[config.mk]
export PLATFORM = ihp-sg13g2
export DESIGN_NAME = pwm_capture
export DESIGN_NICKNAME = d
export VERILOG_FILES = /design/src/rtl/pwm_capture.sv
export SDC_FILE = /design/constraint.sdc
export NUM_CORES = 1
export LEC_CHECK = 0
export BUFFER_PORTS_ARGS = -buffer_cell sg13g2_buf_2
export CAP_MARGIN = 10
export CELL_PAD_IN_SITES_DETAIL_PLACEMENT = 1
export CELL_PAD_IN_SITES_GLOBAL_PLACEMENT = 1
export CORE_MARGIN = 20
export CORE_UTILIZATION = 45
export DETAILED_ROUTE_END_ITERATION = 16
export PLACE_DENSITY_LB_ADDON = 0.12
export SYNTH_ARGS = -nofsm -noshare
export SYNTH_HDL_FRONTEND = slang
export SYNTH_SLANG_ARGS = --single-unit
[constraint.sdc]
create_clock -name clk -period 1.6 [get_ports clk]
set_clock_uncertainty 0.05 [all_clocks]
set_input_delay 0.16 -clock clk [delete_from_list [all_inputs] [get_ports clk]]
set_output_delay 0.16 -clock clk [all_outputs]
set_load 0.01 [all_outputs]
[src/rtl/pwm_capture.sv]
// PWM input capture: measures period and high time of an external pin and
// serves coherent period/high-time pairs and status over the SPI command bus.
module pwm_capture #(
    parameter logic [7:0]  DEV_ID                = 8'd0,
    parameter int          CNTR_WIDTH            = 16,
    parameter logic [15:0] C_SET_PWM_CAP_TIMEOUT = 16'h0050,
    parameter logic [15:0] C_GET_PWM_CAP_PERIOD  = 16'h0051,
    parameter logic [15:0] C_GET_PWM_CAP_HIGH    = 16'h0052,
    parameter logic [15:0] C_GET_PWM_CAP_STATUS  = 16'h0053
) (
    input  logic        clk,
    input  logic        reset,
    input  logic        pwm_in,
    input  logic [15:0] spi_cmd_r,
    input  logic [7:0]  spi_addr_r,
    input  logic [39:0] spi_data_r,
    input  logic        spi_data_valid_r,
    output logic [39:0] rd_data,
    output logic        rd_valid,
    output logic        meas_valid
);

    localparam logic [1:0] ST_IDLE = 2'd0;
    localparam logic [1:0] ST_HIGH = 2'd1;
    localparam logic [1:0] ST_LOW  = 2'd2;

    localparam logic [CNTR_WIDTH-1:0] CNT_ONES = '1;
    localparam logic [CNTR_WIDTH-1:0] CNT_ZERO = '0;
    localparam logic [CNTR_WIDTH-1:0] CNT_ONE  = {{(CNTR_WIDTH-1){1'b0}}, 1'b1};
    localparam int                    PAD_W    = 40 - CNTR_WIDTH;

    logic                  sync1_q, sync2_q, sdly_q;
    logic [1:0]            state_q, state_d;
    logic [CNTR_WIDTH-1:0] cnt_q, cnt_d;
    logic [CNTR_WIDTH-1:0] high_tmp_q, high_tmp_d;
    logic [CNTR_WIDTH-1:0] period_q, period_d;
    logic [CNTR_WIDTH-1:0] high_q, high_d;
    logic [CNTR_WIDTH-1:0] shadow_q, shadow_d;
    logic [CNTR_WIDTH-1:0] timeout_q, timeout_d;
    logic                  meas_valid_q, meas_valid_d;
    logic                  overrun_q, overrun_d;
    logic                  to_flag_q, to_flag_d;
    logic                  stuck_q, stuck_d;
    logic [39:0]           rd_data_q, rd_data_d;
    logic                  rd_valid_q, rd_valid_d;

    logic rise_s, fall_s, hit_s, timeout_s, commit_s;
    // upper write-data bits are not used by this block
    logic unused_data_s;

    assign unused_data_s = ^spi_data_r[39:CNTR_WIDTH];
    assign rise_s    = sync2_q & ~sdly_q;
    assign fall_s    = ~sync2_q & sdly_q;
    assign hit_s     = spi_data_valid_r && (spi_addr_r == DEV_ID);
    assign timeout_s = ((timeout_q != CNT_ZERO) && (cnt_q == timeout_q)) || (cnt_q == CNT_ONES);
    assign commit_s  = (state_q == ST_LOW) && rise_s;

    assign rd_data    = rd_data_q;
    assign rd_valid   = rd_valid_q;
    assign meas_valid = meas_valid_q;

    // Next-state logic: measurement FSM, counter and SPI command decode.
    always_comb begin
        state_d      = state_q;
        high_tmp_d   = high_tmp_q;
        period_d     = period_q;
        high_d       = high_q;
        shadow_d     = shadow_q;
        timeout_d    = timeout_q;
        meas_valid_d = meas_valid_q;
        overrun_d    = overrun_q;
        to_flag_d    = to_flag_q;
        stuck_d      = stuck_q;
        rd_data_d    = rd_data_q;
        rd_valid_d   = 1'b0;

        if (rise_s) begin
            cnt_d = CNT_ONE;
        end else if (state_q != ST_IDLE) begin
            cnt_d = cnt_q + CNT_ONE;
        end else begin
            cnt_d = cnt_q;
        end

        // Edges win over a timeout landing on the same cycle.
        case (state_q)
            ST_IDLE: begin
                if (rise_s) begin
                    state_d = ST_HIGH;
                end else begin
                    state_d = ST_IDLE;
                end
            end
            ST_HIGH, ST_LOW: begin
                if ((state_q == ST_HIGH) && fall_s) begin
                    high_tmp_d = cnt_q;
                    state_d    = ST_LOW;
                end else if (commit_s) begin
                    period_d     = cnt_q;
                    high_d       = high_tmp_q;
                    meas_valid_d = 1'b1;
                    overrun_d    = 1'b1;
                    to_flag_d    = 1'b0;
                    state_d      = ST_HIGH;
                end else if (timeout_s) begin
                    period_d     = CNT_ZERO;
                    high_d       = CNT_ZERO;
                    meas_valid_d = 1'b0;
                    to_flag_d    = 1'b1;
                    stuck_d      = sync2_q;
                    state_d      = ST_IDLE;
                end else begin
                    state_d = state_q;
                end
            end
            default: state_d = ST_IDLE;
        endcase

        // Reads sample pre-commit values; a coincident commit keeps overrun set.
        if (hit_s) begin
            case (spi_cmd_r)
                C_SET_PWM_CAP_TIMEOUT: timeout_d = spi_data_r[CNTR_WIDTH-1:0];
                C_GET_PWM_CAP_PERIOD: begin
                    rd_data_d  = {{PAD_W{1'b0}}, period_q};
                    rd_valid_d = 1'b1;
                    shadow_d   = high_q;
                    overrun_d  = commit_s;
                end
                C_GET_PWM_CAP_HIGH: begin
                    rd_data_d  = {{PAD_W{1'b0}}, shadow_q};
                    rd_valid_d = 1'b1;
                end
                C_GET_PWM_CAP_STATUS: begin
                    rd_data_d  = {36'd0, to_flag_q, overrun_q, stuck_q, meas_valid_q};
                    rd_valid_d = 1'b1;
                end
                default: rd_valid_d = 1'b0;
            endcase
        end else begin
            rd_valid_d = 1'b0;
        end
    end

    // State registers with synchronous reset.
    always_ff @(posedge clk) begin
        if (reset) begin
            sync1_q      <= 1'b0;
            sync2_q      <= 1'b0;
            sdly_q       <= 1'b0;
            state_q      <= ST_IDLE;
            cnt_q        <= CNT_ZERO;
            high_tmp_q   <= CNT_ZERO;
            period_q     <= CNT_ZERO;
            high_q       <= CNT_ZERO;
            shadow_q     <= CNT_ZERO;
            timeout_q    <= CNT_ONES;
            meas_valid_q <= 1'b0;
            overrun_q    <= 1'b0;
            to_flag_q    <= 1'b0;
            stuck_q      <= 1'b0;
            rd_data_q    <= 40'd0;
            rd_valid_q   <= 1'b0;
        end else begin
            sync1_q      <= pwm_in;
            sync2_q      <= sync1_q;
            sdly_q       <= sync2_q;
            state_q      <= state_d;
            cnt_q        <= cnt_d;
            high_tmp_q   <= high_tmp_d;
            period_q     <= period_d;
            high_q       <= high_d;
            shadow_q     <= shadow_d;
            timeout_q    <= timeout_d;
            meas_valid_q <= meas_valid_d;
            overrun_q    <= overrun_d;
            to_flag_q    <= to_flag_d;
            stuck_q      <= stuck_d;
            rd_data_q    <= rd_data_d;
            rd_valid_q   <= rd_valid_d;
        end
    end

endmodule

==> flow_summary.json, run 1 <==
{
  "cts_tree": "built",
  "dp_hpwl_um": 15000,
  "synth_comb_area_leader": "simple AND/OR/NAND/NOR gates",
  "worst_slack_ns": 0.110,
  "grt.total_usage": 0.0718,
  "first_global_vias": 4897,
  "cap_violations": 0,
  "crit_type": "flip-flop to flip-flop",
  "synth_top_cell_area_share": 0.565,
  "ios": 110,
  "die-area_um2": 37400,
  "postSynthRegisterBits": 122,
  "rsz0062_at_grt": "true",
  "synth_xor_area_frac": 0.0425,
  "wirelength_metal2_um": 11000,
  "wl_per_cell_um": 22.1,
  "finalHoldViolCount": 0,
  "antennaDiodeCount": 0,
  "cts_root_buf": "buf_8",
  "core_area_um2": 22600,
  "vias": 4474,
  "status": "finished, violations left",
  "numPortBuffers": 61,
  "muxShareOfSynthArea": 0.0411,
  "metal3_length_um": 8490,
  "postLayoutCoreUtil": 0.617,
  "worst_pin_slew_ns": 0.285,
  "overflow": 0,
  "clk_latency_ns": 0.36,
  "synth_compound_gate_area_share": 0.112,
  "drtIter0Drc": 119,
  "p_per_area_nw_per_um2": 604,
  "synthTopCellsByArea": "dfrbpq_1, a21oi_1, nand2_1, mux2_1, buf_1",
  "antenna_found_initial": 0,
  "nWellTaps": 0,
  "max_freq_mhz": 671,
  "violations": "fanout limit",
  "crit_arrival_ns": 1.69,
  "fin_crit_sh": 0.931,
  "end_kind": "flip-flop",
  "syn-cell-area_um2": 10600,
  "yosys_warnings": 1,
  "wl_metal4_um": 135,
  "peakVddDrop_uv": 13500,
  "first_pass_iters": 4,
  "gp_congestion": 0.502,
  "nets": 949,
  "via_per_inst": 5.06,
  "htree_levels": 5,
  "grt_pass1_wl_um": 31000,
  "synth_top_area_cell": "dfrbpq_1",
  "maxUsedRoutingLayer": "Metal4",
  "fin_crit_ns": 1.49,
  "critPathLaunchType": "flip-flop",
  "dieWidth_um": 193,
  "synth.avg_cell_area_um2": 17.2,
  "min_path_type": "input port to flip-flop",
  "synth_cells": 614,
  "numCtsBuffers": 49,
  "layout-drive-gt1-share": 0.136,
  "synth_cell_types": 30,
  "slew_headroom": 0.887,
  "leakagePower_nw": 539,
  "rows": 39,
  "start_util": 0.469,
  "clkSlewWorstSetupHoldPaths_ns": 0.02,
  "drv_fanout": 1,
  "path_max_fanout": 8,
  "maxSlewViolCount": 0,
  "antenna_left": 0,
  "route.detailed.drc": 0,
  "grt_max_degree": 17,
  "cts_resized": 0,
  "syn2layout_area_growth_pct": 31.6,
  "clockBufferDepth": 3,
  "setup_violations": 0,
  "pre_cts_ws_ns": 0.0434,
  "critPathRequiredTime_ns": 1.80,
  "layout_common_cells": "dfrbpq_1, tiehi, nand2_1, inv_1, a21oi_1",
  "die_h_um": 193,
  "synthSimpleGateAreaFrac": 0.145,
  "routed_wl_um": 19600,
  "numClockSinks": 122,
  "yosysSeqAreaShare": 0.565
}
-- report_power, final --
group | internal [mW] | switching [mW] | total (mW)
sequential | 4.09 | 0.00499 | 4.09
combinational | 0.0832 | 0.124 | 0.207
clock | 2.97 | 1.14 | 4.11
total | 7.14 | 1.27 | 8.41
-- repair_timing --
item / 4_1_cts / 5_1_grt
hold buffers: 19 / 0
endpoints found under the hold margin: 19 / 0
setup endpoints to repair: 0 / 19
setup buffers: 0 / 1
-- final cells by class --
class,instances,area (um^2)
Tie cell,146,1060
Inverter,65,354
Clock inverter,6,32.7
Timing Repair Buffer,145,1390
Sequential cell,122,5980
Fill cell,1451,8650
Clock buffer,49,1500
Multi-Input combinational cell,352,3610
-- final timing paths --
path              slack, ns          end         start  depth (start not counted)
setup / recovery       0.11  period_q[1]      cnt_q[8]                          8
hold / removal         0.02  rd_data[15]  spi_cmd_r[1]                          4
setup reg to reg       0.11  period_q[1]      cnt_q[8]                          8
hold reg to reg        0.21      sync2_q       sync1_q                          1
-- sequential cells by signal, indices dropped and copies added (netlist names), 2 cells and up --
signal      flops
timeout_q      16
period_q       16
rd_data        16
high_q         16
high_tmp_q     16
cnt_q          16
shadow_q       16
state_q         2
-- layer usage --
metal | track usage | vias to the layer above
Metal1 | - | 2503
Metal2 | 0.184 | 1950
Metal3 | 0.112 | 21
Metal4 | 0 | 0
Metal5 | 0 | -
-- cells by family (layout without fill, tap and decap cells) --
| group | after synthesis | after routing |
|---|---|---|
| flip-flops | 122 | 122 |
| AND/OR/NAND/NOR | 181 | 181 |
| AO/OA/AOI/OAI | 116 | 116 |
| other | 2 | 146 |
| XOR/XNOR | 31 | 31 |
| buffers and inverters | 138 | 265 |
| multiplexers | 24 | 24 |
-- critical path, stage by stage (launching register included) --
cell and delay, ns:
dfrbpq_1 0.23, and4_1 0.18, nand4_1 0.18, nor4_1 0.18, a221oi_1 0.12, buf_4 0.13
buf_1 0.13, a22oi_1 0.12, inv_1 0.05
-- cell usage after synthesis --
cell,n
nor3_2,2
dfrbpq_1,122
buf_1,50
nand3b_1,1
a21oi_1,66
a221oi_1,14
o21ai_1,3
buf_2,15
or2_1,18
nor3_1,4
and3_1,1
nor2_1,25
nor4_1,8
inv_1,65
and2_1,1
and4_1,2
nand3_1,7
buf_8,2
xor2_1,10
xnor2_1,21
nand2_1,79
nand2b_1,10
a22oi_1,33
nor2b_1,11
nand4_1,11
tielo,1
tiehi,1
mux2_1,24
buf_4,6
nor4_2,1
-- metrics by stage --
stage | TNS (ns) | power, mW | instance area [um^2] | instances | hold slack, ns
2_1_floorplan | 0 | 4.24 | 11600 | 758 | 0.196
3_3_place_gp | 0 | 4.29 | 12100 | 810 | 0.198
3_5_place_dp | 0 | 4.29 | 12100 | 810 | 0.201
4_1_cts | 0 | 8.44 | 13900 | 884 | 0.00223
5_1_grt | -0.00645 | 8.63 | 13900 | 885 | 0.0203
6_report | 0 | 8.41 | 13900 | 885 | 0.0176
Note: power is estimated with default switching activity, not from simulation.
==> run 2: changes to the inputs <==
CORE_ASPECT_RATIO = 1.4   (was not set)
==> flow_summary.json, run 2 (synthesis results as in run 1) <==
{
  "dp_hpwl_um": 15800,
  "antennaDiodeCount": 0,
  "critical_path.reg2reg.endpoint": "period_q[8]",
  "numCtsBuffers": 49,
  "syn2layout_area_growth_pct": 31.4,
  "finalInstanceArea_um2": 13900,
  "first_pass_iters": 4,
  "path_max_fanout": 6,
  "cap_violations": 0,
  "peakVddDrop_uv": 24000,
  "cts_root_buf": "buf_8",
  "setup_violations": 0,
  "grt_max_degree": 17,
  "pwr-share-comb": 0.024,
  "gp_congestion": 0.582,
  "critPathRequiredTime_ns": 1.79,
  "nets": 944,
  "route.detailed.drc": 0,
  "slew_headroom": 0.857,
  "postLayoutCoreUtil": 0.606,
  "clockBufferDepth": 3,
  "drv_fanout": 1,
  "grt.total_usage": 0.0759,
  "clkPwrFrac": 0.488,
  "antenna_found_initial": 0,
  "routed_wl_um": 20300,
  "die-area_um2": 37600,
  "core_area_um2": 22900,
  "dieWidth_um": 170,
  "wl_per_cell_um": 23.0,
  "layout-drive-gt1-share": 0.145,
  "final_cells": 880,
  "clkSlewWorstSetupHoldPaths_ns": 0.02,
  "wl_metal4_um": 407,
  "fin_crit_sh": 0.918,
  "min_path_type": "input port to flip-flop",
  "first_global_vias": 4910,
  "ios": 110,
  "nFillCells": 1467,
  "violations": "fanout limit",
  "seq_power_share": 0.487,
  "antenna_left": 0,
  "htree_levels": 5,
  "power_switching_share": 0.151,
  "setup_tns_ns": 0,
  "hold_end": "timeout_q[4]",
  "power_switching_mw": 1.27,
  "start_util": 0.461,
  "crit_type": "flip-flop to flip-flop",
  "nWellTaps": 0,
  "rows": 47,
  "worst_slack_ns": 0.131,
  "p_int_mw": 7.13,
  "die_h_um": 221,
  "overflow": 0,
  "numPortBuffers": 61,
  "min_path_cells": 3,
  "crit-reg2reg-launch": "timeout_q[10]",
  "fin_crit_ns": 1.47,
  "metal3_length_um": 7890,
  "critPathLaunchType": "flip-flop",
  "status": "finished, violations left",
  "numClockSinks": 122,
  "rsz0062_at_grt": "false",
  "drtIter0Drc": 201,
  "grt_pass1_wl_um": 32500,
  "maxSlewViolCount": 0,
  "pre_cts_ws_ns": -0.0150,
  "clk_latency_ns": 0.36,
  "wirelength_metal2_um": 12000,
  "cts_tree": "built",
  "min_from": "spi_data_r[4]",
  "p_per_area_nw_per_um2": 604,
  "total_power_mw": 8.40,
  "vias": 4460,
  "rrSetupSlack_ns": 0.13,
  "crit_arrival_ns": 1.66,
  "layout_common_cells": "dfrbpq_1, tiehi, nand2_1, inv_1, buf_2",
  "hold_slack_ns": 0.0136,
  "max_freq_mhz": 681,
  "placed_cell_area_um2": 12100,
  "end_kind": "flip-flop",
  "worst_pin_slew_ns": 0.359,
  "leakagePower_nw": 568,
  "dpl.cell_count": 809,
  "ff2ff_path_depth": 8,
  "via_per_inst": 5.07,
  "finalHoldViolCount": 0
}
## run 2: cell count changes in the layout (fill, tap and decap cells not counted)
cell and change:
nor3_2 +1, a21oi_2 +1, buf_8 -1, dlygate4sd3_1 -5, buf_1 -4, a21oi_1 -1
nor4_2 +2, nor3_1 -1, nor4_1 -2, buf_2 +4, buf_16 +1
## run 2: worst max-delay path by stage
stage / slack, ns / cells after the start / endpoint / from
after floorplan: 0.23 / 8 / timeout_q[13] / spi_cmd_r[9]
after global placement: 0.04 / 8 / rd_data[8] / spi_cmd_r[9]
after detailed placement: -0.02 / 8 / rd_data[9] / spi_cmd_r[9]
after CTS: 0.02 / 8 / period_q[8] / cnt_q[11]
after global routing: 0.002 / 6 / cnt_q[14] / cnt_q[4]
final: 0.13 / 8 / period_q[8] / timeout_q[10]
## run 2: per-layer routing
metal   share of wire  global-route usage  vias up
Metal2           0.59               0.213     1918
Metal5              0                   0        -
Metal1              -                   -     2494
Metal3           0.39               0.102       48
Metal4          0.020             0.00196        0
## run 2: power by group through the flow
stage	registers, mW	logic (mW)	clock network, mW
after floorplan	4.12	0.120	0
after global placement	4.12	0.165	0
after detailed placement	4.12	0.171	0
after CTS	4.09	0.192	4.15
after global routing	4.09	0.230	4.30
final	4.09	0.203	4.10
## run 2: area by class of cell
| cell class | instances | area (um^2) | area share |
|---|---|---|---|
| Inverter | 65 | 354 | 0.0254 |
| Multi-Input combinational cell | 352 | 3640 | 0.262 |
| Sequential cell | 122 | 5980 | 0.430 |
| Clock buffer | 49 | 1500 | 0.108 |
| Timing Repair Buffer | 140 | 1340 | 0.0964 |
| Clock inverter | 6 | 32.7 | 0.00235 |
| Tie cell | 146 | 1060 | 0.0762 |
## run 2: critical path, stage by stage, from the launching register on
cell and delay, ns:
dfrbpq_1 0.20, nor4_1 0.21, and4_1 0.20, nor3_2 0.06, a221oi_1 0.17, buf_4 0.16, buf_1 0.15, a22oi_1 0.09
inv_1 0.05
## run 2: what timing repair did
action,4_1_cts,5_1_grt
resized for setup,0,4
hold buffers,14,0
endpoints found under the hold margin,16,0
setup buffers,0,2
setup endpoints to repair,0,31
==> run 3: changes to the inputs <==
HOLD_SLACK_MARGIN = 0.05   (was not set)
SKIP_LAST_GASP = 1   (was not set)
==> flow_summary.json, run 3 (synthesis results as in run 1) <==
{
  "min_path_type": "input port to flip-flop",
  "rsz0062_at_grt": "false",
  "core_area_um2": 22900,
  "status": "finished, violations left",
  "maxSlewViolCount": 0,
  "antenna_found_initial": 0,
  "route.detailed.drc": 0,
  "crit_arrival_ns": 1.65,
  "routed_wl_um": 20400,
  "htree_levels": 5,
  "layout_common_cells": "dfrbpq_1, tiehi, nand2_1, inv_1, buf_2",
  "via_per_inst": 5.05,
  "gr-usage-metal2": 0.215,
  "dp_hpwl_um": 15800,
  "ios": 110,
  "cts_tree": "built",
  "start_util": 0.461,
  "slew_headroom": 0.857,
  "p_int_mw": 7.14,
  "dieWidth_um": 170,
  "rows": 47,
  "numClockSinks": 122,
  "grt_pass1_wl_um": 32700,
  "power_switching_share": 0.151,
  "antenna_left": 0,
  "postLayoutCoreUtil": 0.610,
  "placed_cell_area_um2": 12100,
  "hold_slack_ns": 0.162,
  "crit_type": "flip-flop to flip-flop",
  "wl_per_cell_um": 23.0,
  "power_switching_mw": 1.27,
  "fin_crit_ns": 1.47,
  "peakVddDrop_uv": 24000,
  "clockBufferDepth": 3,
  "p_per_area_nw_per_um2": 601,
  "drtIter0Drc": 180,
  "clk_latency_ns": 0.36,
  "numPortBuffers": 61,
  "cap_violations": 0,
  "layout-drive-gt1-share": 0.145,
  "nets": 949,
  "first_global_vias": 4933,
  "nWellTaps": 0,
  "antennaDiodeCount": 0,
  "syn2layout_area_growth_pct": 32.2,
  "clkSlewWorstSetupHoldPaths_ns": 0.02,
  "die_h_um": 221,
  "grt_max_degree": 17,
  "cts_root_buf": "buf_8",
  "metal4_usage": 0.00196,
  "critPathRequiredTime_ns": 1.79,
  "critPathLaunchType": "flip-flop",
  "pwr-share-comb": 0.025,
  "vias": 4472,
  "grtUsagemetal3": 0.102,
  "end_kind": "flip-flop",
  "grt.total_usage": 0.0761,
  "max_freq_mhz": 683,
  "gp_congestion": 0.582,
  "leakagePower_nw": 564,
  "clkPwrFrac": 0.488,
  "fin_crit_sh": 0.916,
  "ff2ff_path_depth": 8,
  "first_pass_iters": 4,
  "setup_violations": 0,
  "violations": "fanout limit",
  "top_usage_layer": "Metal2",
  "die-area_um2": 37600,
  "numCtsBuffers": 49,
  "path_max_fanout": 6,
  "finalInstanceArea_um2": 14000,
  "drv_fanout": 1,
  "overflow": 0,
  "total_power_mw": 8.41,
  "seq_power_share": 0.487,
  "worst_pin_slew_ns": 0.359,
  "min_path_cells": 4,
  "finalHoldViolCount": 0
}
[run 3: cell types whose count changed in the layout (fill, tap and decap cells not counted), sizes merged]
cell and change:
dlygate4sd3 +5
[run 3: stage by stage]
| step | std cells | setup TNS, ns | worst slack (ns) |
|---|---|---|---|
| 6_report | 885 | 0 | 0.135 |
| 4_1_cts | 883 | 0 | 0.0174 |
| 5_1_grt | 885 | 0 | 0.00191 |
| 3_3_place_gp | 809 | 0 | 0.0421 |
| 3_5_place_dp | 809 | -0.0150 | -0.0150 |
| 2_1_floorplan | 758 | 0 | 0.230 |
[run 3: power by group through the flow]
stage | clock (mW) | sequential, mW | combinational [mW]
CTS | 4.15 | 4.09 | 0.200
floorplan | 0 | 4.12 | 0.120
global route | 4.30 | 4.09 | 0.237
detailed placement | 0 | 4.12 | 0.171
finish | 4.10 | 4.09 | 0.211
global placement | 0 | 4.12 | 0.165
[run 3: repair_timing]
| action | 4_1_cts | 5_1_grt |
|---|---|---|
| setup buffers | 0 | 2 |
| hold buffers | 19 | 0 |
| resized for setup | 0 | 4 |
| hold endpoints to repair | 25 | 0 |
| setup endpoints to repair | 0 | 31 |
[run 3: final cells by class]
| cell class | instances | area [um^2] |
|---|---|---|
| fill | 1462 | 8950 |
| sequential | 122 | 5980 |
| multi-input combinational | 352 | 3640 |
| clock buffer | 49 | 1500 |
| timing repair buffer | 145 | 1420 |
| tie | 146 | 1060 |
| inverter | 65 | 354 |
| clock inverter | 6 | 32.7 |
[run 3: critical path, cell delays in order, from the launching register on]
cell and delay [ns]:
dfrbpq_1 0.20, nor4_1 0.21, and4_1 0.20, nor3_2 0.06, a221oi_1 0.17, buf_4 0.16, buf_1 0.15, a22oi_1 0.09
inv_1 0.05
[run 3: routing by layer]
metal | share of wire | vias up | wire length [um]
Metal3 | 0.39 | 47 | 7870
Metal5 | 0 | - | 0
Metal1 | - | 2504 | -
Metal4 | 0.016 | 0 | 336
Metal2 | 0.60 | 1921 | 12200
[run 3: path summary, 6_finish.rpt]
kind,startpoint,to,slack (ns)
hold reg to reg,sync1_q,sync2_q,0.21
hold / removal,spi_cmd_r[0],shadow_q[5],0.16
setup reg to reg,timeout_q[10],period_q[8],0.13
setup / recovery,timeout_q[10],period_q[8],0.13
